==> src/rtl/elevator_scan_ctrl.sv <==
`default_nettype none
// +----------------------------------------------------------------------+
// | elevator_scan_ctrl : single-car SCAN elevator scheduler with a       |
// |                      latched call bitmask and timed door.            |
// | Revision: 1.0                                                        |
// +----------------------------------------------------------------------+
module elevator_scan_ctrl #(
  parameter int NUM_FLOORS    = 16,
  parameter int FLOOR_W       = 4,
  parameter int TRAVEL_CYCLES = 8,
  parameter int DOOR_CYCLES   = 10
) (
  input  logic                  clk,
  input  logic                  reset,
  input  logic                  req_valid,
  input  logic [FLOOR_W-1:0]    req_floor,
  input  logic                  hold_door,
  output logic [FLOOR_W-1:0]    elevator_floor,
  output logic                  dir_up,
  output logic                  dir_down,
  output logic                  door_open,
  output logic                  arrived,
  output logic                  req_err,
  output logic [NUM_FLOORS-1:0] pending
);

  localparam int TCNT_W = (TRAVEL_CYCLES > 1) ? $clog2(TRAVEL_CYCLES) : 1;
  localparam int DCNT_W = (DOOR_CYCLES > 1) ? $clog2(DOOR_CYCLES) : 1;
  localparam logic [TCNT_W-1:0]  TCNT_LAST   = TCNT_W'(TRAVEL_CYCLES - 1);
  localparam logic [DCNT_W-1:0]  DCNT_LAST   = DCNT_W'(DOOR_CYCLES - 1);
  localparam logic [TCNT_W-1:0]  TCNT_ONE    = TCNT_W'(1);
  localparam logic [DCNT_W-1:0]  DCNT_ONE    = DCNT_W'(1);
  localparam logic [FLOOR_W-1:0] FLOOR_ONE   = FLOOR_W'(1);
  localparam logic [FLOOR_W:0]   FLOOR_LIMIT = (FLOOR_W + 1)'(NUM_FLOORS);

  typedef enum logic [1:0] {
    IDLE      = 2'd0,
    MOVE_UP   = 2'd1,
    MOVE_DOWN = 2'd2,
    DOOR_OPEN = 2'd3
  } state_t;

  state_t                state, state_nx;
  logic                  dir_pref, dir_pref_nx;
  logic [TCNT_W-1:0]     tcnt, tcnt_nx;
  logic [DCNT_W-1:0]     dcnt, dcnt_nx;
  logic [FLOOR_W-1:0]    floor_nx, step_floor;
  logic [NUM_FLOORS-1:0] pending_nx, set_mask, clr_mask;
  logic [NUM_FLOORS-1:0] req_hot, step_hot, above, below;
  logic                  req_in_range, req_here, arrived_nx, req_err_nx;

  assign req_in_range = ({1'b0, req_floor} < FLOOR_LIMIT);
  assign req_here     = req_valid && req_in_range && (req_floor == elevator_floor);
  // Movement only happens with a pending bit beyond the car, so this never wraps.
  assign step_floor   = (state == MOVE_DOWN) ? (elevator_floor - FLOOR_ONE)
                                             : (elevator_floor + FLOOR_ONE);

  always_comb begin
    req_hot  = '0;
    step_hot = '0;
    above    = '0;
    below    = '0;
    for (int f = 0; f < NUM_FLOORS; f++) begin
      req_hot[f]  = (req_floor == FLOOR_W'(f));
      step_hot[f] = (step_floor == FLOOR_W'(f));
      above[f]    = pending[f] && (FLOOR_W'(f) > elevator_floor);
      below[f]    = pending[f] && (FLOOR_W'(f) < elevator_floor);
    end
  end

  always_comb begin
    state_nx    = state;
    floor_nx    = elevator_floor;
    dir_pref_nx = dir_pref;
    tcnt_nx     = tcnt;
    dcnt_nx     = dcnt;
    arrived_nx  = 1'b0;
    clr_mask    = '0;
    req_err_nx  = req_valid && !req_in_range;
    set_mask    = (req_valid && req_in_range) ? req_hot : '0;
    // A call for the floor the car is standing at is served by the door, not queued.
    if (req_here && (state == IDLE || state == DOOR_OPEN)) begin
      set_mask = '0;
    end

    case (state)
      IDLE: begin
        if (req_here) begin
          state_nx   = DOOR_OPEN;
          dcnt_nx    = '0;
          arrived_nx = 1'b1;
        end else if ((|above) && (dir_pref || !(|below))) begin
          state_nx    = MOVE_UP;
          dir_pref_nx = 1'b1;
          tcnt_nx     = '0;
        end else if (|below) begin
          state_nx    = MOVE_DOWN;
          dir_pref_nx = 1'b0;
          tcnt_nx     = '0;
        end
      end

      MOVE_UP, MOVE_DOWN: begin
        if (tcnt == TCNT_LAST) begin
          floor_nx = step_floor;
          tcnt_nx  = '0;
          // Includes a call for the arrival floor landing on this same edge.
          if (|(step_hot & (pending | set_mask))) begin
            clr_mask   = step_hot;
            state_nx   = DOOR_OPEN;
            dcnt_nx    = '0;
            arrived_nx = 1'b1;
          end
        end else begin
          tcnt_nx = tcnt + TCNT_ONE;
        end
      end

      DOOR_OPEN: begin
        if (req_here || hold_door) begin
          dcnt_nx = '0;
        end else if (dcnt != DCNT_LAST) begin
          dcnt_nx = dcnt + DCNT_ONE;
        end else if (dir_pref ? (|above) : (|below)) begin
          state_nx = dir_pref ? MOVE_UP : MOVE_DOWN;
          tcnt_nx  = '0;
        end else if (dir_pref ? (|below) : (|above)) begin
          state_nx    = dir_pref ? MOVE_DOWN : MOVE_UP;
          dir_pref_nx = !dir_pref;
          tcnt_nx     = '0;
        end else begin
          state_nx = IDLE;
        end
      end

      default: state_nx = IDLE;
    endcase

    pending_nx = (pending | set_mask) & ~clr_mask;
  end

  always_ff @(posedge clk or negedge reset) begin
    if (!reset) begin
      state          <= IDLE;
      elevator_floor <= '0;
      pending        <= '0;
      dir_pref       <= 1'b1;
      tcnt           <= '0;
      dcnt           <= '0;
      dir_up         <= 1'b0;
      dir_down       <= 1'b0;
      door_open      <= 1'b0;
      arrived        <= 1'b0;
      req_err        <= 1'b0;
    end else begin
      state          <= state_nx;
      elevator_floor <= floor_nx;
      pending        <= pending_nx;
      dir_pref       <= dir_pref_nx;
      tcnt           <= tcnt_nx;
      dcnt           <= dcnt_nx;
      dir_up         <= (state_nx == MOVE_UP);
      dir_down       <= (state_nx == MOVE_DOWN);
      door_open      <= (state_nx == DOOR_OPEN);
      arrived        <= arrived_nx;
      req_err        <= req_err_nx;
    end
  end

endmodule
`default_nettype wire

==> config.mk <==
export PLATFORM = ihp-sg13g2
export DESIGN_NAME = elevator_scan_ctrl
export DESIGN_NICKNAME = d
export VERILOG_FILES = /design/src/rtl/elevator_scan_ctrl.sv
export SDC_FILE = /design/constraint.sdc
export NUM_CORES = 1
export LEC_CHECK = 0
export BUFFER_PORTS_ARGS = -buffer_cell sg13g2_buf_4
export CAP_MARGIN = 5
export CORE_MARGIN = 20
export CORE_UTILIZATION = 60
export CTS_CLUSTER_SIZE = 6
export DETAILED_ROUTE_END_ITERATION = 10
export PLACE_DENSITY = 0.81
export SLEW_MARGIN = 20
export SYNTH_ARGS = -nofsm -noshare
export SYNTH_HDL_FRONTEND = slang
export SYNTH_SLANG_ARGS = --single-unit
==> constraint.sdc <==
create_clock -name clk -period 5.1 [get_ports clk]
set_input_delay 1.02 -clock clk [delete_from_list [all_inputs] [get_ports clk]]
set_output_delay 1.02 -clock clk [all_outputs]
set_load 0.01 [all_outputs]
### After elaboration in Yosys (flattened, before gate mapping)

Cells that the tools add are included.

* bits of input ports: 8
* register bits after elaboration: 34
* output and inout bits: 25
* logic and storage cells: 195

* magnitude comparators: 30
* eq/ne operators: 50
* add/subtract/negate cells: 4
* bitwise gates (word level): 4
* reduce and logical (&&, ||, !) cells: 50
* multiplexer cells: 47

Operators by type and width (number)
* 16-bit 2-to-1 mux: 5
* 4-bit == test, second input constant: 16
* 1-bit logical AND: 33
* 16-bit AND: 2
* 4-bit by 3-bit == test with 1-bit output, second input constant: 8
* 4-bit > comparator, first input constant: 8
* 15-bit OR reduction: 2
* 4-bit < comparator, first input constant: 7
* 3-bit 2-to-1 mux: 8
* 4-bit 2-to-1 mux: 6
* 2-bit 2-to-1 mux: 11
* 4-bit by 2-bit == test with 1-bit output, second input constant: 4
* 3-bit by 4-bit > comparator with 1-bit output, first input constant: 4
* 3-bit by 4-bit < comparator with 1-bit output, first input constant: 4
* 16-bit inverter: 1
* 16-bit OR: 1
* 16-bit OR reduction: 1
* 2-bit != test, second input constant: 7
* 1-bit 2-to-1 mux: 12
* 4-bit case mux with 3 select lines: 1
* 3-bit by 1-bit != test with 1-bit output, second input constant: 3
* 3-bit case mux with 3 select lines: 1
* 4-bit by 1-bit adder with 4-bit output, second input constant: 2
* 2-bit == test, second input constant: 4
* other kinds (24): 34

### Longest topological paths before layout

Gate-level depths: netlist (run 1).

* depth in word-level cells: 12
* mapped depth: 10
* gate-level depth less buffers: 8

### Worst setup path after synthesis (run 1)

Ideal clock, no wire load.

* path type: input to register
* start: input req_floor[2]
* end: register dcnt[0]
* library setup time: 0.131 ns
* stages: 9
* path slack: 2.840 ns
* path buffers: 1
* data arrival time: 2.128 ns
* required time: 4.969 ns
* cell sequence: buf_1 nand2b_1 a22oi_1 nand4_1 nand4_1 or4_1 a221oi_1 o21ai_1 o21ai_1

* cells in the longest elaborated chain, start to end: 9
* elaborated cells on any way between the ends: 31
* those cells by class: 19 x eq/ne; 4 x mux; 2 x bitwise; 6 x reduce/logical

Ends and longest elaborated chain
* start, declared: line 16 `input logic [FLOOR_W-1:0] req_floor,`
* 4-bit == test: line 53 `assign req_here = req_valid && req_in_range && (req_floor == elevator_floor);`
* 1-bit logical AND: line 53
* 1-bit logical AND: line 82 `if (req_here && (state == IDLE || state == DOOR_OPEN)) begin`
* 16-bit 2-to-1 mux: line 82
* 16-bit OR: line 108 `if (|(step_hot & (pending | set_mask))) begin`
* 16-bit AND: line 108
* 16-bit OR reduction: line 108
* 2-bit != test (no source line)
* 4-bit AND reduction (no source line)
* end signal, assigned: line 161 `dcnt <= dcnt_nx;`
* end, declared: line 46 `logic [DCNT_W-1:0] dcnt, dcnt_nx;`

Several ways; a longest one is shown, not always the timed one.
A chain may end at the register's enable or synchronous reset.

### Worst setup path after layout (run 1)

* start: input req_floor[1]
* end: register dcnt[1]

Same word-level chain as after synthesis.

==> results of run 1 <==
## layout make-up
type,count,area [um2]
clock buffers,9,130.6
tie cells,1,7.258
flip-flops and latches,34,1666
repair buffers,56,631.4
clock inverters,6,32.66
multi-input cells,290,2776
fillers,438,2495
inverters,19,107.1
## power breakdown
part | total (mW) | switching [mW] | internal, mW
logic | 0.500 | 0.296 | 0.204
clock network | 0.136 | 0.0675 | 0.0681
registers | 0.549 | 0.0765 | 0.472
total | 1.18 | 0.440 | 0.744
## critical path: stages
cell and delay [ns]:
sg13g2_buf_4 0.07, sg13g2_buf_1 0.15, sg13g2_xnor2_1 0.15, sg13g2_nand3_1 0.19, sg13g2_o21ai_1 0.17, sg13g2_o21ai_1 0.10, sg13g2_a21o_1 0.11, sg13g2_a221oi_1 0.25
sg13g2_o21ai_1 0.22, sg13g2_o21ai_1 0.15
## stage by stage
stage / area (um2) / hold WS [ns] / instances / setup WS (ns) / utilization
floorplan: 4904 / 0.2911 / 364 / 2.840 / -
detailed placement: 5187 / 0.3232 / 400 / 2.392 / 0.6612
global placement: 5187 / 0.3021 / 400 / 2.504 / 0.6612
finish: 5351 / 0.3284 / 415 / 2.588 / 0.6820
global route: 5351 / 0.3532 / 415 / 2.432 / 0.6820
CTS: 5351 / 0.3339 / 415 / 2.629 / 0.6820
## worst paths after layout
check | startpoint | end | slack, ns | cells past startpoint
setup reg to reg | elevator_floor[0] | dcnt[1] | 2.69 | 10
setup / recovery | req_floor[1] | dcnt[1] | 2.59 | 10
hold reg to reg | dcnt[3] | dcnt[3] | 0.33 | 2
max in group asynchronous | reset | elevator_floor[2] | 3.57 | 3
min in group asynchronous | reset | pending[4] | 1.00 | 1
hold / removal | dcnt[3] | dcnt[3] | 0.33 | 2
## flip-flops by register name (all words and copies together) (netlist names), 2 cells and up
register / cells
pending: 16
state: 2
tcnt: 3
dcnt: 4
elevator_floor: 4
## logic make-up (layout without fill, tap and decap cells)
kind of cell    after synthesis  in the layout
simple gates                155            155
other cells                   1              1
flops                        34             34
buf+inv                      39             90
mux                           2              2
compound gates              120            120
xor+xnor                     13             13
## layout by cell type (no fill, tap or decap)
cell,n
sg13g2_nand3b_1,3
sg13g2_nor2b_2,1
sg13g2_nand4_1,12
sg13g2_o21ai_1,43
sg13g2_a21oi_1,49
sg13g2_nand2_2,1
sg13g2_a221oi_1,9
sg13g2_nor3_1,16
sg13g2_mux2_1,2
sg13g2_dfrbpq_1,34
sg13g2_nor4_1,8
sg13g2_and2_1,7
sg13g2_inv_2,2
sg13g2_nand2b_2,1
sg13g2_buf_1,25
sg13g2_and3_1,2
sg13g2_xnor2_1,13
sg13g2_or2_1,5
sg13g2_a22oi_1,11
sg13g2_inv_1,23
sg13g2_nor2b_1,12
sg13g2_or4_1,1
sg13g2_tielo,1
sg13g2_and4_1,1
sg13g2_nand2_1,32
sg13g2_nor2_1,33
sg13g2_buf_4,40
sg13g2_nand2b_1,11
sg13g2_nand3_1,9
sg13g2_a21o_1,8
## per-layer routing
layer / vias to the layer above / wire, um / GRT usage
Metal5: - / 1 / 0
Metal4: 2 / 639 / 0
Metal3: 128 / 4953 / 0.1396
Metal2: 1303 / 5011 / 0.2188
Metal1: 1416 / - / -
==> results.txt, run 1 <==
- Result of the run: finished clean
- Counting instances in the post-synthesis netlist gives the leading cell types as sg13g2_a21oi_1, sg13g2_o21ai_1, sg13g2_dfrbpq_1.
- Area Growth Syn to Fin: 9.101%
- Vertical extent of the die: approximately 130 um
* Total iterations of the first detailed-routing run: 6
- Post-route DRC: 0
- Root cell of the clock tree: sg13g2_buf_4
- Total inserted antenna cells: 0
- The cell count after synthesis came out at 364.
- Setup violations remaining at the end of the flow were counted as 0.
* Net total in the final layout: 419
* Ys flop type: sg13g2_dfrbpq_1
* Area of the die: 17010 um2
- Clock skew on the completed layout was measured at about 0.0053 ns.
- Total design power: 1.185 mW
- CP max FO: 8
- The later pin in the worst-skew pair is clocked with a latency of 0.23 ns.
* Synth top area cells: sg13g2_dfrbpq_1, sg13g2_a21oi_1, sg13g2_o21ai_1
* Worst-Margin Slew: 0.5667 ns
- VDD IR-drop max: 0.002127 V
* Largest net degree at the start of global routing: 9
* Well tap count: 0
- The share of synthesized area in the top cell type comes to 0.3397.
* PostCTS Resize Cnt: 0
- The via count of the first global-routing pass was about 2700.
* Routed Wire Length: 10610 um
- The first global-routing pass estimated 16970 um of wire.
- No sink is reached through more buffers than the 2 on the longest clock path.
- Measured along the x axis, the die boundary spans 130.4 um.
- Synthesis inferred 34 register bits.
- The core region is 7845 um2.
* Sequential share of the synthesized area: 0.3397
- Net count of the mapped netlist: 372
- Leakage power: 174.9 nW
* Number of design-rule violations left by the first detailed-router iteration: between 200 and 250
- In the finished design, the share of the clock period the worst path needs comes to 0.4925.
- The fraction of the mapped netlist area in compound gates is 0.2419.
- Achievable Freq: 0.3981 GHz
- Slew Viols, Final: 0
* Detailed-route via count: 2849
- The tree built by TritonCTS fans out to 34 sinks.
- The number of endpoints with negative hold slack in the final report is 0.
- The worst pin sits at a relative slew slack of 0.7740.
- Summed over all layers, the global routing overflow is 0.
- Row count: 23
- For this run, the total global-route usage over all layers was measured as 0.08712.
- Critical path capture point type: flop
* Antenna viol nets, final: 0
- Clock H-tree levels: 3
- Main combinational cell family by area after synthesis: simple AND/OR/NAND/NOR gates
* RSZ-0062 raised after global routing: no
- Final sum of negative setup slack: 0 ns
* Pins over their fanout limit: 0
- Among all cell types in the netlist, the one instantiated most often is sg13g2_a21oi_1.
* Starting density of the core: 0.6251
* Max Cap Viol: 0
- The mapped netlist covers 4904 um2.
- The congestion estimate from routability-driven global placement came to 0.5172.
- By startpoint and endpoint, the worst setup path is classified as input port to flop.
- Count of different cell masters after synthesis: 33
* Post-CTS Setup Bufs: 0
* WL per Instance: between 20 and 30 um
- For this design the top-level I/O count stands at 33.
- Signal arrival time at the worst endpoint: 2.60 ns
- The worst setup path is launched from an input port.
* Post-cts hold buffer count: 0
- TritonCTS clock tree: built
- Simple-gate share of the synthesized area: 0.2782
- For this run, the number of Yosys warnings is 1.
- During placement, the flow inserted port buffers numbering 31.
- The clock period could shrink to 2.512 ns.
* Post-DP HPWL: ~8300 um
- Dividing total power by cell area gives a power density of 221.4 nW/um2.
- The initial antenna violation count is 0.
- Layout cell share with drive strength beyond 1: 0.1084
- The min-delay analysis places its worst path in the category flop to flop.
- Multiplexer area fraction after synthesis: 0.007400
- Of the total synthesized cell area, the portion taken by XOR and XNOR cells is 0.03848.
* Average instance area after synthesis: 13.47 um2
- Ratio of routed vias to standard cells: 6.865
* Number of buffers added by the clock tree synthesis step: 9
- After clock tree synthesis, the clock-pin slew on the worst setup and hold paths is 0.04 ns.
- Data required time of the worst path: 5.18 ns
- Largest area contributor in the synthesized netlist: sg13g2_dfrbpq_1
No activity file was read; power rests on OpenSTA's default activity.
==> run 2, diff against run 1 <==
--- a/config.mk
+++ b/config.mk
@@ -5,13 +5,14 @@
 export SDC_FILE = /design/constraint.sdc
 export NUM_CORES = 1
 export LEC_CHECK = 0
+export ABC_AREA = 1
 export BUFFER_PORTS_ARGS = -buffer_cell sg13g2_buf_4
 export CAP_MARGIN = 5
 export CORE_MARGIN = 20
-export CORE_UTILIZATION = 60
+export CORE_UTILIZATION = 53
 export CTS_CLUSTER_SIZE = 6
 export DETAILED_ROUTE_END_ITERATION = 10
-export PLACE_DENSITY = 0.81
+export PLACE_DENSITY = 0.77
 export SLEW_MARGIN = 20
 export SYNTH_ARGS = -nofsm -noshare
 export SYNTH_HDL_FRONTEND = slang
==> constraint.sdc (replaced) <==
create_clock -name clk -period 2.2 [get_ports clk]
set_input_delay 0.44 -clock clk [delete_from_list [all_inputs] [get_ports clk]]
set_output_delay 0.44 -clock clk [all_outputs]
set_load 0.01 [all_outputs]
==> results.txt, run 2 <==
- Most frequent standard cell in the layout excluding fill and tap cells: sg13g2_nand2_1 (was sg13g2_a21oi_1)
- Switch Pwr: 0.2706 mW (was 0.4401 mW)
- The most used standard cell by instance count after synthesis is sg13g2_nand2_1 (was sg13g2_a21oi_1).
- The clock-pin slew of the registers on the worst-case setup and hold paths came to 0.04 ns (about the same).
- Result of the run: finished clean (unchanged).
- Sequential share of power: 0.649 (was 0.463)
* Slew Viols, Final: 0 (unchanged)
- Top cell types by occurrence after synthesis: sg13g2_nand2_1, sg13g2_inv_1, sg13g2_nor2_1 (was sg13g2_a21oi_1, sg13g2_o21ai_1, sg13g2_dfrbpq_1).
- Post-cts hold buffer count: 0 (unchanged)
- Biggest regs: pending: 16 flops, dcnt: 4 flops, elevator_floor: 4 flops (unchanged).
- The actual slew at the worst max-slew pin was 0.3172 ns (was 0.5667 ns).
- Final sum of negative setup slack: 0 ns (unchanged)
* Areal power density over the cells: 273.3 nW/um2 (was 221.4 nW/um2)
- The initial core utilization was 0.5732 (was 0.6251).
- Antenna viol nets, final: 0 (unchanged)
* Flip-flop count of the largest register after layout: 16 (unchanged)
- The synthesized flop and latch total was 34 (unchanged).
- The weighted congestion at the end of routability-driven global placement was 0.4982 (was 0.5172).
- The portion of total power attributed to the clock network is 0.237 (was 0.115).
- The average wire length per cell after detail routing came to 23.01 um (was 25.56 um).
- The fraction of layout instances using a drive strength above 1 came to 0.1375 (was 0.1084).
- Post-route clock skew: 0.003312 ns (was 0.005326 ns)
- VDD IR-drop max: 0.004093 V (was 0.002127 V)
* Path class of the lowest-slack min-delay path: flop to flop (unchanged)
- The clock latency at the later pin of the worst-skew pair is 0.23 ns (about the same).
- Root cell of the clock tree: sg13g2_buf_4 (unchanged)
- Area of the die: 16740 um2 (was 17010 um2)
- Part of the cycle the worst path needs: 0.8757
* Count of clock tree sinks: 34 (unchanged)
- The cell internal power dissipation came to 1.058 mW (was 0.7443 mW).
* Chip Width: 129.4 um (was 130.4 um)
- Startpoint class of the critical path: flop (was input port)
- Final design utilization: 0.6585 (was 0.6820)
* Post-DP HPWL: 7590 um (was 8301 um)
- Critical path capture point type: flop (unchanged)
- Total iterations of the first detailed-routing run: 4 (was 6)
- Ys flop type: sg13g2_dfrbpq_1 (unchanged)
- The cell type contributing the most total cell area after synthesis is sg13g2_dfrbpq_1 (unchanged).
- Comb power frac: 0.114 (was 0.422)
- The leakage power total is 180.6 nW (was 174.9 nW).
- Ratio of routed vias to standard cells: 6.005 (was 6.865)
- Count of different cell masters after synthesis: 26 (was 33)
- Data required time of the worst path: 2.32 ns (was 5.18 ns)
* Max transition margin: 0.8735 (was 0.7740)
- The antenna diode instance count is 0 (unchanged).
- The number of buffers created by CTS was 9 (unchanged).
- Highest-count cells in the layout ignoring fill and taps: sg13g2_nand2_1, sg13g2_inv_1, sg13g2_nor2_1 (was sg13g2_a21oi_1, sg13g2_o21ai_1, sg13g2_buf_4)
* Net count of the mapped netlist: 356 (was 372)
* Post-CTS Setup Bufs: 0 (unchanged)
- Synthesized cell area: 4233 um2 (was 4904 um2)
- Detailed-route via count: 2402 (was 2849)
- Time the final worst path needs with I/O delays and setup: 1.927 ns
* Fill cell total of the finished layout: 396 (was 438)
- The number of design-rule violations left by the first detailed-router iteration came to 193 (was 207).
- Area share of the leading cell type in the synthesized netlist: 0.3935 (was 0.3397)
* Well tap count: 0 (unchanged)
- Final global-route overflow total: 0 (unchanged)
- The routed length on Metal4 was 522 um (was 639 um).
- Number of warnings reported in the yosys synthesis log: 1 (unchanged)
- The number of buffers added on ports was 31 (unchanged).
* Post-route DRC: 0 (unchanged)
* Final hold violation count: 0 (unchanged)
- Metal2 wire length: 4306 um (was 5011 um)
- Largest net degree at the start of global routing: 9 (unchanged)
* Worst hold margin: 0.3047 ns (was 0.3284 ns)
- Synth top area cells: sg13g2_dfrbpq_1, sg13g2_nand2_1, sg13g2_nor2_1 (was sg13g2_dfrbpq_1, sg13g2_a21oi_1, sg13g2_o21ai_1)
- The vertical extent of the die came to 129.4 um (was 130.4 um).
- The critical path data arrival time is 2.05 ns (was 2.60 ns).
- Area Growth Syn to Fin: 14.87% (was 9.101%)
* Routed Wire Length: 9202 um (was 10610 um)
- The register with the highest flop count is pending (unchanged).
- The initial antenna violation count was 0 (unchanged).
- The wire length on Metal3 came to 4374 um (was 4953 um).
* Via count of the first global-routing pass: 2377 (was 2738)
* Net total in the final layout: 404 (was 419)
- The total setup violations reported at the end of the flow is 0 (unchanged).
* Switch share: 0.2036 (was 0.3715)
- The top-level port count was 33 (unchanged).
* Max Root-Sink Buffers: 2 (unchanged)
- Instance count of the mapped netlist: 348 (was 364)
* PostCTS Resize Cnt: 0 (unchanged)
* Max Cap Viol: 0 (unchanged)
- Core outline area: 7385 um2 (was 7845 um2)
- The CTS tree was built (unchanged).
* RSZ-0062 raised after global routing: no (unchanged)
- Combined global-route utilization of all metal layers: 0.08207 (was 0.08712)
- Type of the setup path with the least slack: flop to flop (was input port to flop)
- Row count: 22 (was 23)
* Pins over their fanout limit: 0 (unchanged)
- Achievable Freq: 0.5191 GHz
- Clock H-tree levels: 3 (unchanged)
- Average instance area after synthesis: 12.16 um2 (was 13.47 um2)
- Sequential share of the synthesized area: 0.3935 (was 0.3397)
- Global-route wire length before repair: 14740 um (was 16970 um)
* CP max FO: 8 (unchanged)
[run 2: path summary, 6_finish.rpt]
kind / to / startpoint / cells past startpoint / slack, ns
max: dcnt[3] / elevator_floor[2] / 17 / 0.27
min: dcnt[2] / dcnt[2] / 2 / 0.30
min reg2reg: dcnt[2] / dcnt[2] / 2 / 0.30
min in group asynchronous: dcnt[0] / reset / 1 / 0.42
max in group asynchronous: pending[9] / reset / 3 / 1.28
max reg2reg: dcnt[3] / elevator_floor[2] / 17 / 0.27
[run 2: cells by family (layout without fill, tap and decap cells)]
| kind of cell | Yosys count | count (layout) | synth area share |
|---|---|---|---|
| xor gates and xnor gates | 7 | 7 | 0.02401 |
| other | 1 | 1 | 0.001715 |
| AOI/OAI and AO/OA | 61 | 61 | 0.1400 |
| DFF | 34 | 34 | 0.3935 |
| and+or+nand+nor | 186 | 186 | 0.3541 |
| buffers and inverters | 59 | 111 | 0.08660 |
[run 2: cell type report]
cell class | instances | area, um2 | area share
clock buffer | 9 | 130.6 | 0.02687
clock inverter | 6 | 32.66 | 0.006716
inverter | 52 | 288.5 | 0.05933
multi-input combinational | 254 | 2194 | 0.4511
sequential | 34 | 1666 | 0.3425
tie | 1 | 7.258 | 0.001493
timing repair buffer | 44 | 544.3 | 0.1119
[run 2: per-stage QoR]
stage | power (mW) | instances | setup slack, ns | cell area (um2)
3_5_place_dp | 1.023 | 385 | 0.1146 | 4699
2_1_floorplan | 0.9554 | 348 | 0.4725 | 4233
4_1_cts | 1.335 | 400 | 0.2708 | 4863
3_3_place_gp | 1.016 | 385 | 0.1828 | 4699
6_report | 1.329 | 400 | 0.2735 | 4863
5_1_grt | 1.382 | 400 | 0.02421 | 4863
[run 2: routing by layer]
metal,track usage,part of all wire
Metal5,0,0
Metal4,0.001426,0.057
Metal3,0.1380,0.48
Metal2,0.1954,0.47
[run 2: power by group through the flow]
stage | clock network [mW] | logic, mW | registers, mW
after floorplan | 0 | 0.0907 | 0.865
after global placement | 0 | 0.146 | 0.871
after detailed placement | 0 | 0.152 | 0.871
after CTS | 0.321 | 0.151 | 0.863
after global routing | 0.348 | 0.169 | 0.865
final | 0.315 | 0.152 | 0.863
[run 2: critical path: stages, from the launching register on]
cell and delay, ns:
sg13g2_dfrbpq_1 0.28, sg13g2_inv_2 0.14, sg13g2_nand2_1 0.06, sg13g2_nand3_1 0.08, sg13g2_nor2b_1 0.11, sg13g2_nand3_1 0.16, sg13g2_buf_1 0.17, sg13g2_nand2_1 0.08
sg13g2_nand2_1 0.06, sg13g2_nand2_1 0.04, sg13g2_nand2_1 0.06, sg13g2_nor2_1 0.08, sg13g2_nand2_1 0.06, sg13g2_nor2_1 0.08, sg13g2_nand2_2 0.07, sg13g2_a22oi_1 0.16
sg13g2_nand2_1 0.09, sg13g2_nand2_1 0.04
==> run 3, diff against run 2 <==
--- a/config.mk
+++ b/config.mk
@@ -8,11 +8,12 @@
 export ABC_AREA = 1
 export BUFFER_PORTS_ARGS = -buffer_cell sg13g2_buf_4
 export CAP_MARGIN = 5
+export CORE_ASPECT_RATIO = 1.75
 export CORE_MARGIN = 20
-export CORE_UTILIZATION = 53
+export CORE_UTILIZATION = 45
 export CTS_CLUSTER_SIZE = 6
 export DETAILED_ROUTE_END_ITERATION = 10
-export PLACE_DENSITY = 0.77
+export PLACE_DENSITY = 0.64
 export SLEW_MARGIN = 20
 export SYNTH_ARGS = -nofsm -noshare
 export SYNTH_HDL_FRONTEND = slang
==> constraint.sdc (replaced) <==
create_clock -name clk -period 1.94 [get_ports clk]
set_input_delay 0.388 -clock clk [delete_from_list [all_inputs] [get_ports clk]]
set_output_delay 0.388 -clock clk [all_outputs]
set_load 0.01 [all_outputs]
==> results.txt, run 3 (synthesis gave the netlist of run 2 again) <==
- Launching point of the worst reg2reg path: elevator_floor[1] (was elevator_floor[2])
* Clock H-tree levels: 3 (unchanged)
* Starting density of the core: 0.4651 (was 0.5732)
- Data required time of the worst path: 2.04 ns (was 2.32 ns)
- Area Growth Syn to Fin: 22.37% (was 14.87%)
- The number of buffers inserted for hold repair after clock tree synthesis is 0 (unchanged).
- Quantity of I/O buffers inserted on ports: 31 (unchanged)
- Clock-pin slew of the registers on the worst-case setup and hold paths: 0.04 ns (about the same)
- The leakage power total is 262.6 nW (was 180.6 nW).
- The largest net degree at the start of global routing was 9 (unchanged).
* Row count: 33 (was 22)
- The most used cell along the critical path was sg13g2_nand2_1 (unchanged).
- Vertical extent of the die: 168.3 um (was 129.4 um)
* Core outline area: 9101 um2 (was 7385 um2)
* Global routing usage on Metal2: 0.2316 (was 0.1954)
- Achievable Freq: 0.5523 GHz (was 0.5191 GHz)
- Total design power: 1.513 mW (was 1.329 mW)
- Total inserted antenna cells: 0 (unchanged)
- Crit path depth: 18 (was 17)
* Root cell of the clock tree: sg13g2_buf_4 (unchanged)
- Placed cell count: 412 (was 385)
- Max stage delay on crit path: 0.22 ns (was 0.28 ns)
* Pins over their fanout limit: 0 (unchanged)
- Part of the cycle the worst path needs: 0.9333 (was 0.8757)
- Result of the run: finished clean (unchanged).
- The total wirelength of the detailed-routed design came to 10120 um (was 9202 um).
* Final setup fails: 0 (unchanged)
- Most utilized layer in the global route result: Metal2 (unchanged)
- Count of clock tree sinks: 34 (unchanged)
* Net total in the final layout: 440 (was 404)
* Signal arrival time at the worst endpoint: 1.91 ns (was 2.05 ns)
- The final-layout setup total negative slack is 0 ns (unchanged).
- Startpoint class of the critical path: flop (unchanged)
- Slew Viols, Final: 0 (unchanged)
- Cell-by-cell listing of the critical path: buf_2 -> nor2_2 -> nand3_1 -> nand2_1 -> xnor2_1 -> buf_1 -> nand2_2 -> nor2b_1 -> nand2_1 -> nand2_1 -> nor2_2 -> nand2_1 -> nor2_2 -> nand2_2 -> nand2_2 -> o21ai_1 -> nand2_1 -> nand2_1 (was inv_2 -> nand2_1 -> nand3_1 -> nor2b_1 -> nand3_1 -> buf_1 -> nand2_1 -> nand2_1 -> nand2_1 -> nand2_1 -> nor2_1 -> nand2_1 -> nor2_1 -> nand2_2 -> a22oi_1 -> nand2_1 -> nand2_1).
* Biggest regs: pending: 16 flops, dcnt: 4 flops, elevator_floor: 4 flops (unchanged)
* Type of the setup path with the least slack: flop to flop (unchanged)
- The die span in x was 113.3 um (was 129.4 um).
- Total iterations of the first detailed-routing run: 4 (unchanged)
- The max-cap check violation count is 0 (unchanged).
* Routability congestion estimate from global placement: 0.4731 (was 0.4982)
- The residual overflow from global routing is 0 (unchanged).
- The endpoint of the lowest-slack register-to-register path is dcnt[1] (was dcnt[3]).
- The global-route wire length before repair came to 15850 um (was 14740 um).
- The type of the tightest min-delay check is flop to flop (unchanged).
* Area of the die: 19070 um2 (was 16740 um2)
* Capturing instance or port of the critical path: dcnt[1] (was dcnt[3])
- Layout cell share with drive strength beyond 1: 0.1697 (was 0.1375)
* Global routing usage on Metal3: 0.08921 (was 0.1380)
- The register with the highest flop count was pending (unchanged).
- Time the final worst path needs with I/O delays and setup: 1.811 ns (was 1.927 ns)
* Cells on worst reg2reg path: 18 (was 17)
- The number of endpoints with negative hold slack in the final report came to 0 (unchanged).
* WL per Instance: 23.21 um (was 23.01 um)
* VDD IR-drop max: 0.003632 V (was 0.004093 V)
- The clock latency at the later pin of the worst-skew pair was 0.22 ns (was 0.23 ns).
- Number of standard cells in the layout, taps in and fillers out: 436 (was 400)
- Ratio of routed vias to standard cells: 5.959 (was 6.005)
* CP max FO: 6 (was 8)
* Critical path's top delay family: simple AND/OR/NAND/NOR gates (unchanged)
* Library cell contributing the largest single delay on the critical path: sg13g2_dfrbpq_2 (was sg13g2_dfrbpq_1)
- Post-DP HPWL: 8464 um (was 7590 um)
* Setup slack on the worst flop-to-flop path: 0.13 ns (was 0.27 ns)
* Number of buffer and inverter stages on the critical path: 2 (unchanged)
* Grt Metal4 use: 0.006469 (was 0.001426)
- Highest-count cells in the layout ignoring fill and taps: sg13g2_nand2_1, sg13g2_inv_1, sg13g2_buf_1 (was sg13g2_nand2_1, sg13g2_inv_1, sg13g2_nor2_1).
- The actual slew at the worst max-slew pin came to 0.3254 ns (was 0.3172 ns).
- The antenna violation net count after detailed routing is 0 (unchanged).
* Max transition margin: 0.8702 (was 0.8735)
- Flip-flop count of the largest register after layout: 16 (unchanged)
- Well tap count: 0 (unchanged)
* Post-route clock skew: 0.003967 ns (was 0.003312 ns)
- The buffer levels on the longest clock path was 2 (unchanged).
- Via count of the first global-routing pass: 2380 (was 2377)
- The total routing usage reported by global routing was 0.07750 (was 0.08207).
- Areal power density over the cells: 292.1 nW/um2 (was 273.3 nW/um2)
- Most frequent standard cell in the layout excluding fill and tap cells: sg13g2_nand2_1 (unchanged)
- The kind of end point of the critical path was a flop (unchanged).
- The top-level port count was 33 (unchanged).
- Initial antenna violation count: 0 (unchanged)
- Post-route DRC: 0 (unchanged)
- Critical Path Start: elevator_floor[1] (was elevator_floor[2])
* Detailed-route via count: 2598 (was 2402)
- The number of design-rule violations left by the first detailed-router iteration is 204 (was 193).
- TritonCTS clock tree: built (unchanged)
- Number of buffers added by the clock tree synthesis step: 9 (unchanged)
## run 3: changes by cell type in the layout (fill, tap and decap cells not counted), moves of 3 or more
cell             before  now
sg13g2_dfrbpq_1      34   29
sg13g2_buf_1         13   45
sg13g2_buf_2          0    3
sg13g2_nor2_2         6   11
sg13g2_nor2_1        44   39
sg13g2_dfrbpq_2       0    5
## run 3: what timing repair did
item | 4_1_cts | 5_1_grt
gates resized for setup | 0 | 17
endpoints found under the hold margin | 0 | 0
setup buffers | 0 | 9
endpoints found under the setup margin | 0 | 10
## run 3: worst min path at each step
stage          startpoint  endpoint  cells after the start
2_1_floorplan     dcnt[2]   dcnt[2]                      2
3_3_place_gp     dir_pref  dir_pref                      2
3_5_place_dp     dir_pref  dir_pref                      2
4_1_cts          dir_pref  dir_pref                      2
5_1_grt          dir_pref  dir_pref                      2
6_report         dir_pref  dir_pref                      2
## run 3: worst reg2reg max path: stages (launching register included)
cell and delay [ns]:
sg13g2_dfrbpq_2 0.22, sg13g2_buf_2 0.10, sg13g2_nor2_2 0.11, sg13g2_nand3_1 0.10
sg13g2_nand2_1 0.06, sg13g2_xnor2_1 0.16, sg13g2_buf_1 0.13, sg13g2_nand2_2 0.09
sg13g2_nor2b_1 0.14, sg13g2_nand2_1 0.10, sg13g2_nand2_1 0.06, sg13g2_nor2_2 0.04
sg13g2_nand2_1 0.04, sg13g2_nor2_2 0.04, sg13g2_nand2_2 0.04, sg13g2_nand2_2 0.05
sg13g2_o21ai_1 0.08, sg13g2_nand2_1 0.08, sg13g2_nand2_1 0.04
## run 3: cell type report
cell class | instances | area [um2]
Clock buffer | 9 | 130.6
Clock inverter | 6 | 32.66
Fill cell | 562 | 3921
Inverter | 52 | 290.3
Multi-Input combinational cell | 254 | 2226
Sequential cell | 34 | 1675
Tie cell | 1 | 7.258
Timing Repair Buffer | 80 | 818.3
## run 3: metal layers
layer | part of all wire | wire length (um)
Metal2 | 0.54 | 5454
Metal3 | 0.34 | 3405
Metal4 | 0.12 | 1260
Metal5 | 0 | 0
## run 3: stage by stage
stage | util | setup slack, ns | hold slack, ns | instance area, um2
finish | 0.5692 | 0.1295 | 0.3065 | 5180
global route | 0.5692 | -0.002779 | 0.3329 | 5180
CTS | 0.5560 | 0.03298 | 0.3085 | 5060
detailed placement | 0.5381 | -0.05593 | 0.2954 | 4897
global placement | 0.5381 | -0.01775 | 0.2953 | 4897
floorplan | - | 0.2645 | 0.2760 | 4233
## run 3: power by group
| group | internal [mW] | switching, mW |
|---|---|---|
| sequential | 0.951 | 0.0265 |
| combinational | 0.0804 | 0.106 |
| clock | 0.179 | 0.170 |
| total | 1.21 | 0.302 |
